`config.mk`:
```
export PLATFORM = asap7
export DESIGN_NAME = i2s_frame_reader
export DESIGN_NICKNAME = d
export VERILOG_FILES = /design/src/rtl/i2s_pkg.sv /design/src/rtl/i2s_frame_reader_bit_delay_line.sv /design/src/rtl/i2s_frame_reader.sv
export SDC_FILE = /design/constraint.sdc
export NUM_CORES = 1
export LEC_CHECK = 0
export ABC_AREA = 1
export BUFFER_PORTS_ARGS = -buffer_cell BUFx2_ASAP7_75t_R
export CORE_UTILIZATION = 54
export CORNER = TC
export CTS_CLUSTER_DIAMETER = 25
export DETAILED_ROUTE_END_ITERATION = 6
export GPL_TIMING_DRIVEN = 0
export HOLD_SLACK_MARGIN = 6.0
export PLACE_DENSITY = 0.81
export SETUP_SLACK_MARGIN = 10.0
export SYNTH_ARGS = -nofsm -noshare
export SYNTH_HDL_FRONTEND = slang
export SYNTH_HIERARCHICAL = 1
export SYNTH_MINIMUM_KEEP_SIZE = 0
export SYNTH_SLANG_ARGS = --single-unit
```
`constraint.sdc`:
```
# times in ps, capacitances in fF
create_clock -name clk_i -period 300 [get_ports clk_i]
set_clock_uncertainty 20 [all_clocks]
set_input_delay 30 -clock clk_i [delete_from_list [all_inputs] [get_ports clk_i]]
set_output_delay 30 -clock clk_i [all_outputs]
set_load 2 [all_outputs]
```
`src/rtl/i2s_pkg.sv`:
```
// ============================================================================
//  Package     : i2s_pkg
//  Description : Shared frame geometry, reader FSM state type and RAM address
//                type for the I2S frame reader.
//  Revision    : 1.0 - initial release
// ============================================================================
`default_nettype none

package i2s_pkg;

   localparam int FRAME_BITS        = 256;
   localparam int SLOT_BITS         = 32;
   localparam int NUM_SLOTS         = 8;
   localparam int SLOT_IDX_W        = 3;
   localparam int BIT_IDX_W         = 5;

   // Default circular-buffer depth (log2 frames) shared with the receiver.
   localparam int DEF_CIRC_BUF_BITS = 3;

   // RAM bit address: {frame, slot, bit}.
   typedef logic [DEF_CIRC_BUF_BITS+SLOT_IDX_W+BIT_IDX_W-1:0] ram_addr_t;

   typedef enum logic [1:0] {
      ST_IDLE    = 2'd0,
      ST_READ    = 2'd1,
      ST_WAIT    = 2'd2,
      ST_PRESENT = 2'd3
   } reader_state_t;

   // True when the slot index refers to the final slot of a frame.
   function automatic logic slot_is_last(input logic [SLOT_IDX_W-1:0] slot);
      return slot == SLOT_IDX_W'(NUM_SLOTS - 1);
   endfunction

endpackage

`default_nettype wire

```
`src/rtl/i2s_frame_reader_bit_delay_line.sv`:
```
// ============================================================================
//  Module      : bit_delay_line
//  Description : DEPTH-stage shift register for a single bit; used to tag RAM
//                read data as valid RAM_READ_LATENCY cycles after the strobe.
//  Revision    : 1.0 - initial release
// ============================================================================
`default_nettype none

module bit_delay_line #(
   parameter int DEPTH = 1
) (
   input  logic clk_i,
   input  logic rst_i,
   input  logic din_i,
   output logic dout_o
);

   logic [DEPTH-1:0] stage_r;

   generate
      if (DEPTH == 1) begin : g_single
         // Single register stage.
         always_ff @(posedge clk_i) begin
            if (rst_i) stage_r <= 1'b0;
            else       stage_r <= din_i;
         end
      end else begin : g_multi
         // Shift the bit one stage per cycle toward the output.
         always_ff @(posedge clk_i) begin
            if (rst_i) stage_r <= '0;
            else       stage_r <= {stage_r[DEPTH-2:0], din_i};
         end
      end
   endgenerate

   assign dout_o = stage_r[DEPTH-1];

endmodule

`default_nettype wire

```
`src/rtl/i2s_frame_reader.sv`:
```
// ============================================================================
//  Module      : i2s_frame_reader
//  Description : Reads the newest complete 256-bit frame from the receiver's
//                bit-wide circular RAM and emits 8 MSB-first channel samples
//                on a valid/ready stream.
//  Options     : I2S_FRAME_READER_REPEAT_DETECT_EN - flag frames whose index
//                equals the previously accepted one on frame_repeat_o.
//  Revision    : 1.0 - initial release
// ============================================================================
`default_nettype none

module i2s_frame_reader
   import i2s_pkg::*;
#(
   parameter int CIRC_BUF_BITS    = 3,
   parameter int SAMPLE_BITS      = 24,
   parameter int RAM_READ_LATENCY = 1
) (
   input  logic                                  clk_i,
   input  logic                                  rst_i,
   input  logic [CIRC_BUF_BITS-1:0]              last_good_frame_idx_i,
   input  logic                                  frame_req_i,
   output logic                                  frame_busy_o,
   output logic [CIRC_BUF_BITS+SLOT_IDX_W+BIT_IDX_W-1:0] ram_read_addr_o,
   output logic                                  ram_read_en_o,
   input  logic                                  ram_read_data_i,
   output logic [SAMPLE_BITS-1:0]                sample_data_o,
   output logic [SLOT_IDX_W-1:0]                 sample_chan_o,
   output logic                                  sample_last_o,
   output logic                                  sample_valid_o,
   input  logic                                  sample_ready_i,
   output logic                                  frame_overrun_o,
   output logic                                  frame_repeat_o
);

   localparam logic [BIT_IDX_W-1:0] LAST_BIT  = BIT_IDX_W'(SAMPLE_BITS - 1);
   localparam logic [1:0]           LAST_WAIT = 2'(RAM_READ_LATENCY - 1);

   reader_state_t              state_r;
   reader_state_t              state_nx;
   logic                       accept;
   logic                       handshake;

   logic [CIRC_BUF_BITS-1:0]   frame_r;
   logic [SLOT_IDX_W-1:0]      slot_r;
   logic [BIT_IDX_W-1:0]       bit_r;
   logic [1:0]                 wait_cnt_r;
   logic [SAMPLE_BITS-1:0]     sample_r;
   logic                       overrun_r;
   logic                       rd_tag;
   logic                       busy;

   assign busy = (state_r != ST_IDLE);

   // State register.
   always_ff @(posedge clk_i) begin
      if (rst_i) state_r <= ST_IDLE;
      else       state_r <= state_nx;
   end

   // Next-state decode plus request-accept and stream-handshake strobes.
   always_comb begin
      state_nx  = state_r;
      accept    = 1'b0;
      handshake = 1'b0;
      case (state_r)
         ST_IDLE: begin
            if (frame_req_i) begin
               accept   = 1'b1;
               state_nx = ST_READ;
            end
         end
         ST_READ: begin
            if (bit_r == LAST_BIT) state_nx = ST_WAIT;
         end
         ST_WAIT: begin
            if (wait_cnt_r == LAST_WAIT) state_nx = ST_PRESENT;
         end
         ST_PRESENT: begin
            if (sample_ready_i) begin
               handshake = 1'b1;
               state_nx  = slot_is_last(slot_r) ? ST_IDLE : ST_READ;
            end
         end
         default: state_nx = ST_IDLE;
      endcase
   end

   // Tags returning RAM bits so capture lines up with the read latency.
   bit_delay_line #(
      .DEPTH (RAM_READ_LATENCY)
   ) u_rd_valid (
      .clk_i  (clk_i),
      .rst_i  (rst_i),
      .din_i  (ram_read_en_o),
      .dout_o (rd_tag)
   );

   // Frame/slot/bit counters, sample shift register and sticky overrun flag.
   always_ff @(posedge clk_i) begin
      if (rst_i) begin
         frame_r    <= '0;
         slot_r     <= '0;
         bit_r      <= '0;
         wait_cnt_r <= '0;
         sample_r   <= '0;
         overrun_r  <= 1'b0;
      end else begin
         if (accept) begin
            frame_r <= last_good_frame_idx_i;
            slot_r  <= '0;
         end

         if (state_r == ST_READ) begin
            bit_r <= (bit_r == LAST_BIT) ? '0 : bit_r + BIT_IDX_W'(1);
         end

         if (state_r == ST_WAIT && wait_cnt_r != LAST_WAIT) begin
            wait_cnt_r <= wait_cnt_r + 2'd1;
         end else begin
            wait_cnt_r <= '0;
         end

         // Shifting left places the first bit read at the MSB.
         if (rd_tag) begin
            sample_r <= SAMPLE_BITS'({sample_r, ram_read_data_i});
         end

         if (handshake && !slot_is_last(slot_r)) begin
            slot_r <= slot_r + SLOT_IDX_W'(1);
         end

         if (frame_req_i && busy) begin
            overrun_r <= 1'b1;
         end
      end
   end

`ifdef I2S_FRAME_READER_REPEAT_DETECT_EN
   logic [CIRC_BUF_BITS-1:0] prev_frame_r;
   logic                     prev_valid_r;
   logic                     repeat_r;

   // Compare each accepted index with the previously accepted one.
   always_ff @(posedge clk_i) begin
      if (rst_i) begin
         prev_frame_r <= '0;
         prev_valid_r <= 1'b0;
         repeat_r     <= 1'b0;
      end else if (accept) begin
         repeat_r     <= prev_valid_r && (last_good_frame_idx_i == prev_frame_r);
         prev_frame_r <= last_good_frame_idx_i;
         prev_valid_r <= 1'b1;
      end
   end

   assign frame_repeat_o = repeat_r & busy;
`else
   assign frame_repeat_o = 1'b0;
`endif

   assign frame_busy_o    = busy;
   assign ram_read_en_o   = (state_r == ST_READ);
   assign ram_read_addr_o = ram_read_en_o ? {frame_r, slot_r, bit_r} : '0;
   assign sample_valid_o  = (state_r == ST_PRESENT);
   assign sample_data_o   = sample_r;
   assign sample_chan_o   = slot_r;
   assign sample_last_o   = sample_valid_o && slot_is_last(slot_r);
   assign frame_overrun_o = overrun_r;

endmodule

`default_nettype wire
```
==> impl_results.md, run 1 <==
* Syn Nets at 226
* DR vias/cell at about 5.7
* Slowest cell on the critical path: DFFHQNx1
* Port buffer count at 50
* First-pass GRT wire length at slightly below 800 um
* FF/Latch Area at 12.0 um2
* Cell variety after synth at 28
* Share of cells above drive strength 1 at 0.503
* Status: finished clean
* Hold Crit Start: rst_i
* Nets at 302
* Yosys top cell area share at 0.434
* Yosys warning count at 33
* Final worst path period need at 281 ps
* PwrDens at 13400 mW/mm2
* Cells along the critical path: BUFx3 -> OR3x1 -> INVx1 -> AND2x2 -> BUFx2
* I/O pins at 52
* Multi-input logic area at approximately 12 um2
* Total track usage at 0.0711
* Htree depth at 2
* Die ar. at 83.6 um2
* # clock sinks at slightly above 40
* Family with the most delay on the worst path: buffers and inverters
* Worst Setup Path Type: flop to output port
* Skew-Pair Late Insertion Delay at 54 ps
* CTS tree: built
* Peak VDD IR at 4030 uV
* CP required at approximately 250 ps
* Vias at 1981
* TritonCTS Buffers at 5
* Antenna Nets Post-Route at 0
* Worst-path fanout max at 7
* Clk pin slew, worst setup/hold paths at 37 ps
* TritonRoute pass-1 iters at 2
* Crit path from: sample_chan_o[0]
* Gate Count Post-Synth at approximately 220
* Post-detail-place hpwl at 345 um
* Seq cells post-synth at 41
* Global placer's final weighted congestion at roughly 0.5
* Core area at 49.7 um2
* Initial core utilization at 0.555
* CP Launch Type: flop
* Clock root buffer: BUFx2
* Final Util at 0.708
* Die height at ~9.1 um
* Max Cap Violations at 0
* Min-Delay Path Class: primary input to flop
* Final Max Tran Viols at 0
* Pin count of the biggest net entering global routing at 13
* Final Hold Fails at 0
* DIE WIDTH at about 9 um
* Sequential cell area fraction in the yosys report at 0.434
* Vias in the first global route at between 1500 and 2000
* Ys flop type: DFFHQNx1
* Fillers at 294
* Avg WL per Cell at between 1 and 1.5 um
* # DRC at 0
* Final hold slack at 9.30 ps
* Worst slew margin at 0.825
* Deepest clock path buffer count at 2
* Leak at about 33 nW
* Element type at the critical path end: output port
* RSZ-0062 raised after global routing: true
* DRT iter0 DRCs at 25
* Crit share post-route at 0.937
* Buffers & Inverters on Critical Path at 3
* CP peak stage delay at 55 ps
* Measured slew at the worst slew-check pin at 56.0 ps
* Post-synthesis async set-or-reset flop share at 0
* Synth Area per Inst at between 0.1 and 0.15 um2
* Fmax at 3560 MHz
* RR Startpoint: state_r[0]
* Antenna cell count at 0
* Worst endpoint data arrival time at 231 ps
* Commonest cells in the netlist: DFFHQNx1 (41), INVx1 (41), NAND2x1 (28)
* Synth top area cells: DFFHQNx1 (43%), NAND2x1 (8.9%), OA211x2 (8.5%)
* Mapped Area at 27.5 um2
* Synth area leader: DFFHQNx1
* Synth-to-Final Area Change at 27.7%
* Final setup vio count at 0
* Setup TNS at 0 ps
* Row Count at 26
* Remaining global-route overflow at 0
* WL final at 469 um
-- power breakdown --
group          switching (W)  total [W]  leakage [nW]  internal [W]
sequential         0.0000125   0.000208          9.17      0.000195
clock              0.0000519   0.000108          1.19     0.0000560
combinational      0.0000858   0.000156          23.0     0.0000700
total               0.000150   0.000471          33.4      0.000321
-- metal layers --
| layer | share of wire | wire length, um | track usage | up-vias |
|---|---|---|---|---|
| M1 | - | - | - | 830 |
| M2 | 0.43 | 203 | 0.156 | 1018 |
| M3 | 0.45 | 212 | 0.131 | 99 |
| M4 | 0.066 | 31 | 0.0307 | 34 |
| M5 | 0.047 | 22 | 0.0310 | 0 |
| M6 | 0 | 0 | 0 | 0 |
| M7 | 0 | 0 | 0 | - |
-- layout make-up --
cell class,instances,share of cell area
Multi-Input combinational cell,118,0.351
Buffer,12,0.0298
Timing Repair Buffer,69,0.146
Inverter,46,0.0617
Tie cell,1,0.00124
Tap cell,52,0.0431
Clock buffer,7,0.0261
Sequential cell,41,0.340
-- stage by stage --
stage / setup WS [ps] / instances / cell area (um2) / power [W]
2_1_floorplan: 54.9 / 218 / 27.5 / 0.000328
3_3_place_gp: 37.7 / 320 / 32.7 / 0.000359
3_5_place_dp: 34.8 / 320 / 32.7 / 0.000360
4_1_cts: 14.8 / 344 / 35.0 / 0.000471
5_1_grt: 7.73 / 346 / 35.2 / 0.000485
6_report: 19.0 / 346 / 35.2 / 0.000471
-- logic make-up after synthesis --
group | Yosys count | synth area share
AO/OA/AOI/OAI | 55 | 0.226
AND/OR/NAND/NOR | 62 | 0.217
other | 1 | 0.00159
buffers and inverters | 58 | 0.115
XOR/XNOR | 1 | 0.00582
flip-flops | 41 | 0.434
-- registers in the layout, summed over array words and instances (netlist names) --
| register | flops |
|---|---|
| u_rd_valid/dout_o | 1 |
| frame_overrun_o | 1 |
| frame_r | 3 |
| state_r | 2 |
| sample_data_o | 24 |
| sample_chan_o | 3 |
| bit_r | 5 |
| wait_cnt_r | 2 |
-- timing repair --
item                                    CTS  global route
hold buffers                             14             1
setup buffers                             3             1
resized for setup                         2             1
endpoints found under the setup margin   13             7
hold endpoints to repair                 12             1
pin swaps                                 2             0
-- worst min-delay path: stages --
cell and delay, ps:
BUFx2 13, BUFx2 16, BUFx2 19, NOR2x2 10, BUFx2 17
-- cells in the final DEF, fill, tap and decap left out, types with 2 or more instances in the layout --
cell	instances
OA21x2	19
NOR2x2	5
NAND2x2	3
NOR2x1	13
AND2x2	6
AND3x1	2
BUFx3	5
DFFHQNx1	40
AOI211x1	2
INVx2	2
AO21x1	2
OAI21x1	2
BUFx6f	3
NAND2x1	28
BUFx2	78
AOI21x1	9
OR3x1	3
OA211x2	20
INVx1	41
-- final timing paths --
kind              slack (ps)                end  cells after the start
setup reg to reg          62         state_r[1]                      7
hold reg to reg           35      wait_cnt_r[0]                      1
setup / recovery          19      sample_last_o                      5
hold / removal             9  u_rd_valid/dout_o                      5
No activity file was read; power rests on OpenSTA's default activity.
==> run 2: changes to the inputs <==
--- a/config.mk
+++ b/config.mk
@@ -11,8 +11,8 @@
 export CORNER = TC
 export CTS_CLUSTER_DIAMETER = 25
 export DETAILED_ROUTE_END_ITERATION = 6
-export GPL_TIMING_DRIVEN = 0
 export HOLD_SLACK_MARGIN = 6.0
+export MAX_ROUTING_LAYER = M5
 export PLACE_DENSITY = 0.81
 export SETUP_SLACK_MARGIN = 10.0
 export SYNTH_ARGS = -nofsm -noshare
==> run 2 against run 1 <==
  * Clock-buffer cell count shrank 1
  * Wire length is 1.9% lower
  * Hold slack better by 9.4 ps
  * Worst setup slack better by 0.29 ps
  * First-iteration DRC count decreased by 60%
  * Final area fell by 0.46%
  * Clock power shrank 23%
  * Global-route usage is 2.0 points higher
  * Utilization is 0.32 points lower
  * Largest power group unchanged
  * Combinational power hardly changed
  * Sequential share of layout area up 0.11 points
  * Largest cell class unchanged
==> impl_results.md, run 2 (synthesis gave the netlist of run 1 again) <==
* Slowest cell on the critical path: DFFHQNx1
* Measured slew at the worst slew-check pin at 80.1 ps
* Final worst path period need at 281 ps
* Worst Setup Path Type: flop to output port
* Crit share post-route at 0.936
* DR vias/cell at 5.67
* Flop pwr share at 0.462
* Initial core utilization at 0.555
* Global placer's final weighted congestion at between 0.5 and 0.6
* Clock root buffer: BUFx2
* Fmax at between 3000 and 4000 MHz
* First-pass GRT wire length at 789 um
* Element type at the critical path end: output port
* Cts repair resizes at 0
* Worst slew margin at 0.750
* Min-Delay Path Class: primary input to flop
* Internal Power at 0.000300 W
* WL final at 460 um
* Antenna Nets Post-Route at 0
* Avg WL per Cell at 1.33 um
* DIE WIDTH at 9.14 um
* Clock power share at 0.186
* Commonest non-fill, non-tap cell in the layout: BUFx2
* Sw frac at 0.331
* # clock sinks at approximately 40
* CP Launch Type: flop
* Flop-to-flop setup slack at 48 ps
* Worst-path fanout max at 4
* Status: finished clean
* Setup TNS at 0 ps
* Peak VDD IR at 3440 uV
* TritonRoute pass-1 iters at 2
* Routed M2 length at 209 um
* CP peak stage delay at about 69 ps
* Max reg flops at 24
* Multi-input logic area at 12.4 um2
* Die ar. at 83.6 um2
* Fillers at 278
* Vias at 1966
* Htree depth at 2
* Row Count at 26
* Die height at 9.14 um
* Antenna cell count at 0
* Nets at 303
* Overall power at 0.000449 W
* TritonCTS Buffers at 5
* M4 WL at approximately 23 um
* FF/Latch Area at 12.0 um2
* Net Switching at 0.000149 W
* Max Cap Violations at 0
* Leak at 33.1 nW
* CP required at between 200 and 300 ps
* CTS tree: built
* Vias in the first global route at approximately 1900
* Final setup vio count at 0
* DRT iter0 DRCs at 10
* # DRC at 0
* Core area at 49.7 um2
* Share of cells above drive strength 1 at 0.502
* Skew-Pair Late Insertion Delay at 53 ps
* Cells along the critical path: OR3x1 -> INVx1 -> AND2x2 -> BUFx2
* Part of the power in combinational logic at 0.352
* DR WL M3 at 206 um
* Port buffer count at 50
* Synth-to-Final Area Change at 27.2%
* Worst endpoint data arrival time at 231 ps
* Pin count of the biggest net entering global routing at 29
* Final Max Tran Viols at 0
* Most frequent cells in the layout: BUFx2 (71), INVx1 (41), DFFHQNx1 (41)
* Remaining global-route overflow at 0
* Final Hold Fails at 0
* I/O pins at 52
* PwrDens at about 13000 mW/mm2
* Total track usage at 0.0914
* Clk pin slew, worst setup/hold paths at between 30 and 40 ps
* RSZ-0062 raised after global routing: true
* Deepest clock path buffer count at 2
* Post-detail-place hpwl at 317 um
==> run 2: power by group through the flow <==
stage | sequential (W) | clock [W] | combinational [W]
6_report | 0.000208 | 0.0000833 | 0.000158
5_1_grt | 0.000209 | 0.0000889 | 0.000166
4_1_cts | 0.000208 | 0.0000846 | 0.000153
3_5_place_dp | 0.000215 | 0 | 0.000141
3_3_place_gp | 0.000215 | 0 | 0.000141
2_1_floorplan | 0.000215 | 0 | 0.000113
==> run 2: cell type report <==
class	count	share of cell area
clock inverter	1	0.00208
clock buffer	6	0.0162
sequential	41	0.341
multi-input combinational	118	0.353
timing repair buffer	82	0.181
inverter	46	0.0620
tap	52	0.0433
tie	1	0.00125
==> run 2: metrics by stage <==
| step | cell area [um2] | setup WS (ps) | util | cells | hold slack (ps) |
|---|---|---|---|---|---|
| after floorplan | 27.5 | 54.9 | - | 218 | 5.94 |
| after global placement | 32.3 | 53.2 | 0.651 | 315 | 35.6 |
| after detailed placement | 32.3 | 51.0 | 0.651 | 315 | 37.4 |
| after CTS | 34.5 | 11.2 | 0.694 | 341 | 7.94 |
| after global routing | 35.0 | 8.77 | 0.705 | 347 | 15.4 |
| final | 35.0 | 19.2 | 0.705 | 347 | 18.7 |
==> run 2: worst max-delay path: cells and delay by family, from the launching register on <==
family / cells / cell delay, ps
buffers and inverters: 2 / 41
and+or+nand+nor: 2 / 68
DFF: 1 / 69
==> run 2: layer usage <==
metal	vias up	track usage	share of wire
M7	-	-	0
M6	0	-	0
M5	0	0.0290	0.046
M4	31	0.0244	0.050
M3	82	0.120	0.45
M2	1021	0.172	0.45
M1	832	-	-
==> run 2: final timing paths <==
path	startpoint	end	cells after the start
hold / removal	rst_i	sample_chan_o[0]	5
setup / recovery	sample_chan_o[1]	sample_last_o	4
setup reg to reg	state_r[1]	state_r[0]	8
hold reg to reg	wait_cnt_r[0]	wait_cnt_r[0]	1
==> run 2: repair_timing <==
action | in CTS | in global routing
hold buffers | 15 | 1
hold endpoints to repair | 14 | 1
setup endpoints to repair | 9 | 11
pin swaps | 1 | 2
setup buffers | 4 | 5
==> run 3: changes to the inputs <==
--- a/config.mk
+++ b/config.mk
@@ -7,13 +7,13 @@
 export LEC_CHECK = 0
 export ABC_AREA = 1
 export BUFFER_PORTS_ARGS = -buffer_cell BUFx2_ASAP7_75t_R
-export CORE_UTILIZATION = 54
+export CORE_UTILIZATION = 49
 export CORNER = TC
 export CTS_CLUSTER_DIAMETER = 25
 export DETAILED_ROUTE_END_ITERATION = 6
 export HOLD_SLACK_MARGIN = 6.0
 export MAX_ROUTING_LAYER = M5
-export PLACE_DENSITY = 0.81
+export PLACE_DENSITY = 0.78
 export SETUP_SLACK_MARGIN = 10.0
 export SYNTH_ARGS = -nofsm -noshare
 export SYNTH_HDL_FRONTEND = slang
==> constraint.sdc (replaced) <==
# times in ps, capacitances in fF
create_clock -name clk_i -period 249 [get_ports clk_i]
set_clock_uncertainty 20 [all_clocks]
set_input_delay 24.9 -clock clk_i [delete_from_list [all_inputs] [get_ports clk_i]]
set_output_delay 24.9 -clock clk_i [all_outputs]
set_load 2 [all_outputs]
==> run 3 against run 2 <==
  * Sequential cell count is the same
  * Non-clock buffer count grew 1
  * Hold slack worse by 9.9 ps
  * Largest cell class unchanged
  * The run now ends with setup timing unresolved
  * First-iteration DRC count grew to 3.3 times the previous value
  * Clock-buffer cell count up 1
  * Wire length increased by 5.9%
  * Worst setup slack got worse by 38 ps
  * Highest routed layer unchanged
  * Register-to-register slack got worse by 39 ps
==> impl_results.md, run 3 (synthesis gave the netlist of run 1 again) <==
* FF/Latch Area at 12.0 um2
* Global placer's final weighted congestion at 0.553
* Worst slew margin at 0.790
* Final Util at 0.667
* TritonRoute pass-1 iters at 3
* Final Max Tran Viols at 0
* Leak at 35.9 nW
* Row Count at 27
* I/O pins at 52
* Final Hold Fails at 0
* # DRC at 0
* CP required at 204 ps
* RSZ-0062 raised after global routing: true
* WL final at 487 um
* Antenna Nets Post-Route at 0
* Clock root buffer: BUFx2
* Layout Cells excl Fill at 351
* Avg WL per Cell at 1.39 um
* M4 WL at between 30 and 40 um
* Vias in the first global route at 1900
* Family with the most delay on the worst path: flip-flops
* Clk pin slew, worst setup/hold paths at 41 ps
* DIE WIDTH at 9.50 um
* Die ar. at 90.2 um2
* Status: finished, violations left
* CP peak stage delay at 71 ps
* Cells along the critical path: INVx4 -> NAND2x2 -> BUFx3 -> NOR2x2 -> BUFx2
* Min-Delay Path Class: primary input to flop
* Worst endpoint data arrival time at 223 ps
* Synth-to-Final Area Change at 31.6%
* Core area at 54.3 um2
* Peak VDD IR at 3420 uV
* Hold Crit Start: last_good_frame_idx_i[2]
* Worst Setup Path Type: flop to output port
* Vias at 2005
* Hold Path End: frame_r[2]
* RR Startpoint: state_r[0]
* Failing checks: setup timing
* DR vias/cell at 5.71
* Nets at slightly above 300
* Most frequent cells in the layout: BUFx2 (58), INVx1 (41), DFFHQNx1 (40)
* CTS tree: built
* Share of cells above drive strength 1 at 0.515
* # clock sinks at between 40 and 50
* Dpl cells at 318
* Multi-input logic area at 12.5 um2
* Deepest clock path buffer count at 2
* Port buffer count at 50
* Fillers at 314
* DRT iter0 DRCs at 33
* Crit share post-route at 1.08
* Fmax at 3730 MHz
* Final hold slack at 8.78 ps
* Hold path cells at 4
* Commonest non-fill, non-tap cell in the layout: BUFx2
* CP Launch Type: flop
* Pin count of the biggest net entering global routing at 42
* Post-detail-place hpwl at 330 um
* Antenna cell count at 0
* Worst R2R Path Depth at 7
* Worst-path fanout max at 4
* Slowest cell on the critical path: DFFHQNx2
* First-pass GRT wire length at a little over 800 um
* Max Cap Violations at 0
* Skew-Pair Late Insertion Delay at between 50 and 60 ps
* Flop-to-flop setup slack at 9 ps
* Element type at the critical path end: output port
* Max reg flops at 24
* Initial core utilization at 0.507
* Final setup vio count at 14
* Reg2reg end: state_r[1]
* Die height at 9.50 um
* Buffers & Inverters on Critical Path at 3
* Remaining global-route overflow at 0
* PwrDens at ~16000 mW/mm2
* Pre-CTS setup slack at 15.5 ps
* Measured slew at the worst slew-check pin at 67.3 ps
* Total track usage at 0.0918
* DR WL M3 at roughly 230 um
* Worst Slack Setup Final at -19.0 ps
* Htree depth at 2
* Routed M2 length at slightly above 200 um
* Final worst path period need at 268 ps
* TritonCTS Buffers at 5
## run 3: repair_timing
action / in CTS / in global routing
gates resized for setup: 17 / 4
hold endpoints to repair: 17 / 0
endpoints found under the setup margin: 15 / 19
hold buffers: 14 / 0
pin swaps: 4 / 2
setup buffers: 11 / 1
## run 3: layer usage
layer / vias to the layer above / share of wire / track usage
M2: 1057 / 0.42 / 0.165
M3: 79 / 0.47 / 0.128
M7: - / 0 / -
M1: 835 / - / -
M6: 0 / 0 / -
M5: 0 / 0.045 / 0.0298
M4: 34 / 0.068 / 0.0239
## run 3: power breakdown
group | switching [W] | leakage (nW) | internal [W]
combinational | 0.000106 | 25.5 | 0.0000964
clock | 0.0000672 | 1.27 | 0.0000692
sequential | 0.0000161 | 9.17 | 0.000235
total | 0.000189 | 35.9 | 0.000401
## run 3: layout make-up
cell class | count | share of cell area
timing repair buffer | 83 | 0.193
clock inverter | 1 | 0.00201
multi-input combinational | 118 | 0.344
tap | 54 | 0.0434
tie | 1 | 0.00121
sequential | 41 | 0.330
inverter | 46 | 0.0599
clock buffer | 7 | 0.0253
## run 3: worst max-delay path by stage
stage,startpoint,endpoint,cells past startpoint
finish,state_r[0],ram_read_addr_o[2],5
global route,state_r[0],ram_read_addr_o[2],5
CTS,state_r[0],ram_read_addr_o[2],5
detailed placement,state_r[0],state_r[1],7
global placement,state_r[0],state_r[1],7
floorplan,state_r[0],bit_r[3],5
## run 3: tightest hold or removal path, delay by kind of cell
kind	cells	cell delay [ps]
buffers and inverters	3	49
AO/OA/AOI/OAI	1	30
## run 3: metrics by stage
| stage | instance area, um2 | power, W | TNS, ps |
|---|---|---|---|
| global placement | 32.6 | 0.000433 | 0 |
| floorplan | 27.6 | 0.000397 | 0 |
| detailed placement | 32.6 | 0.000434 | 0 |
| global route | 36.2 | 0.000607 | -316 |
| CTS | 36.1 | 0.000590 | -204 |
| finish | 36.2 | 0.000590 | -195 |
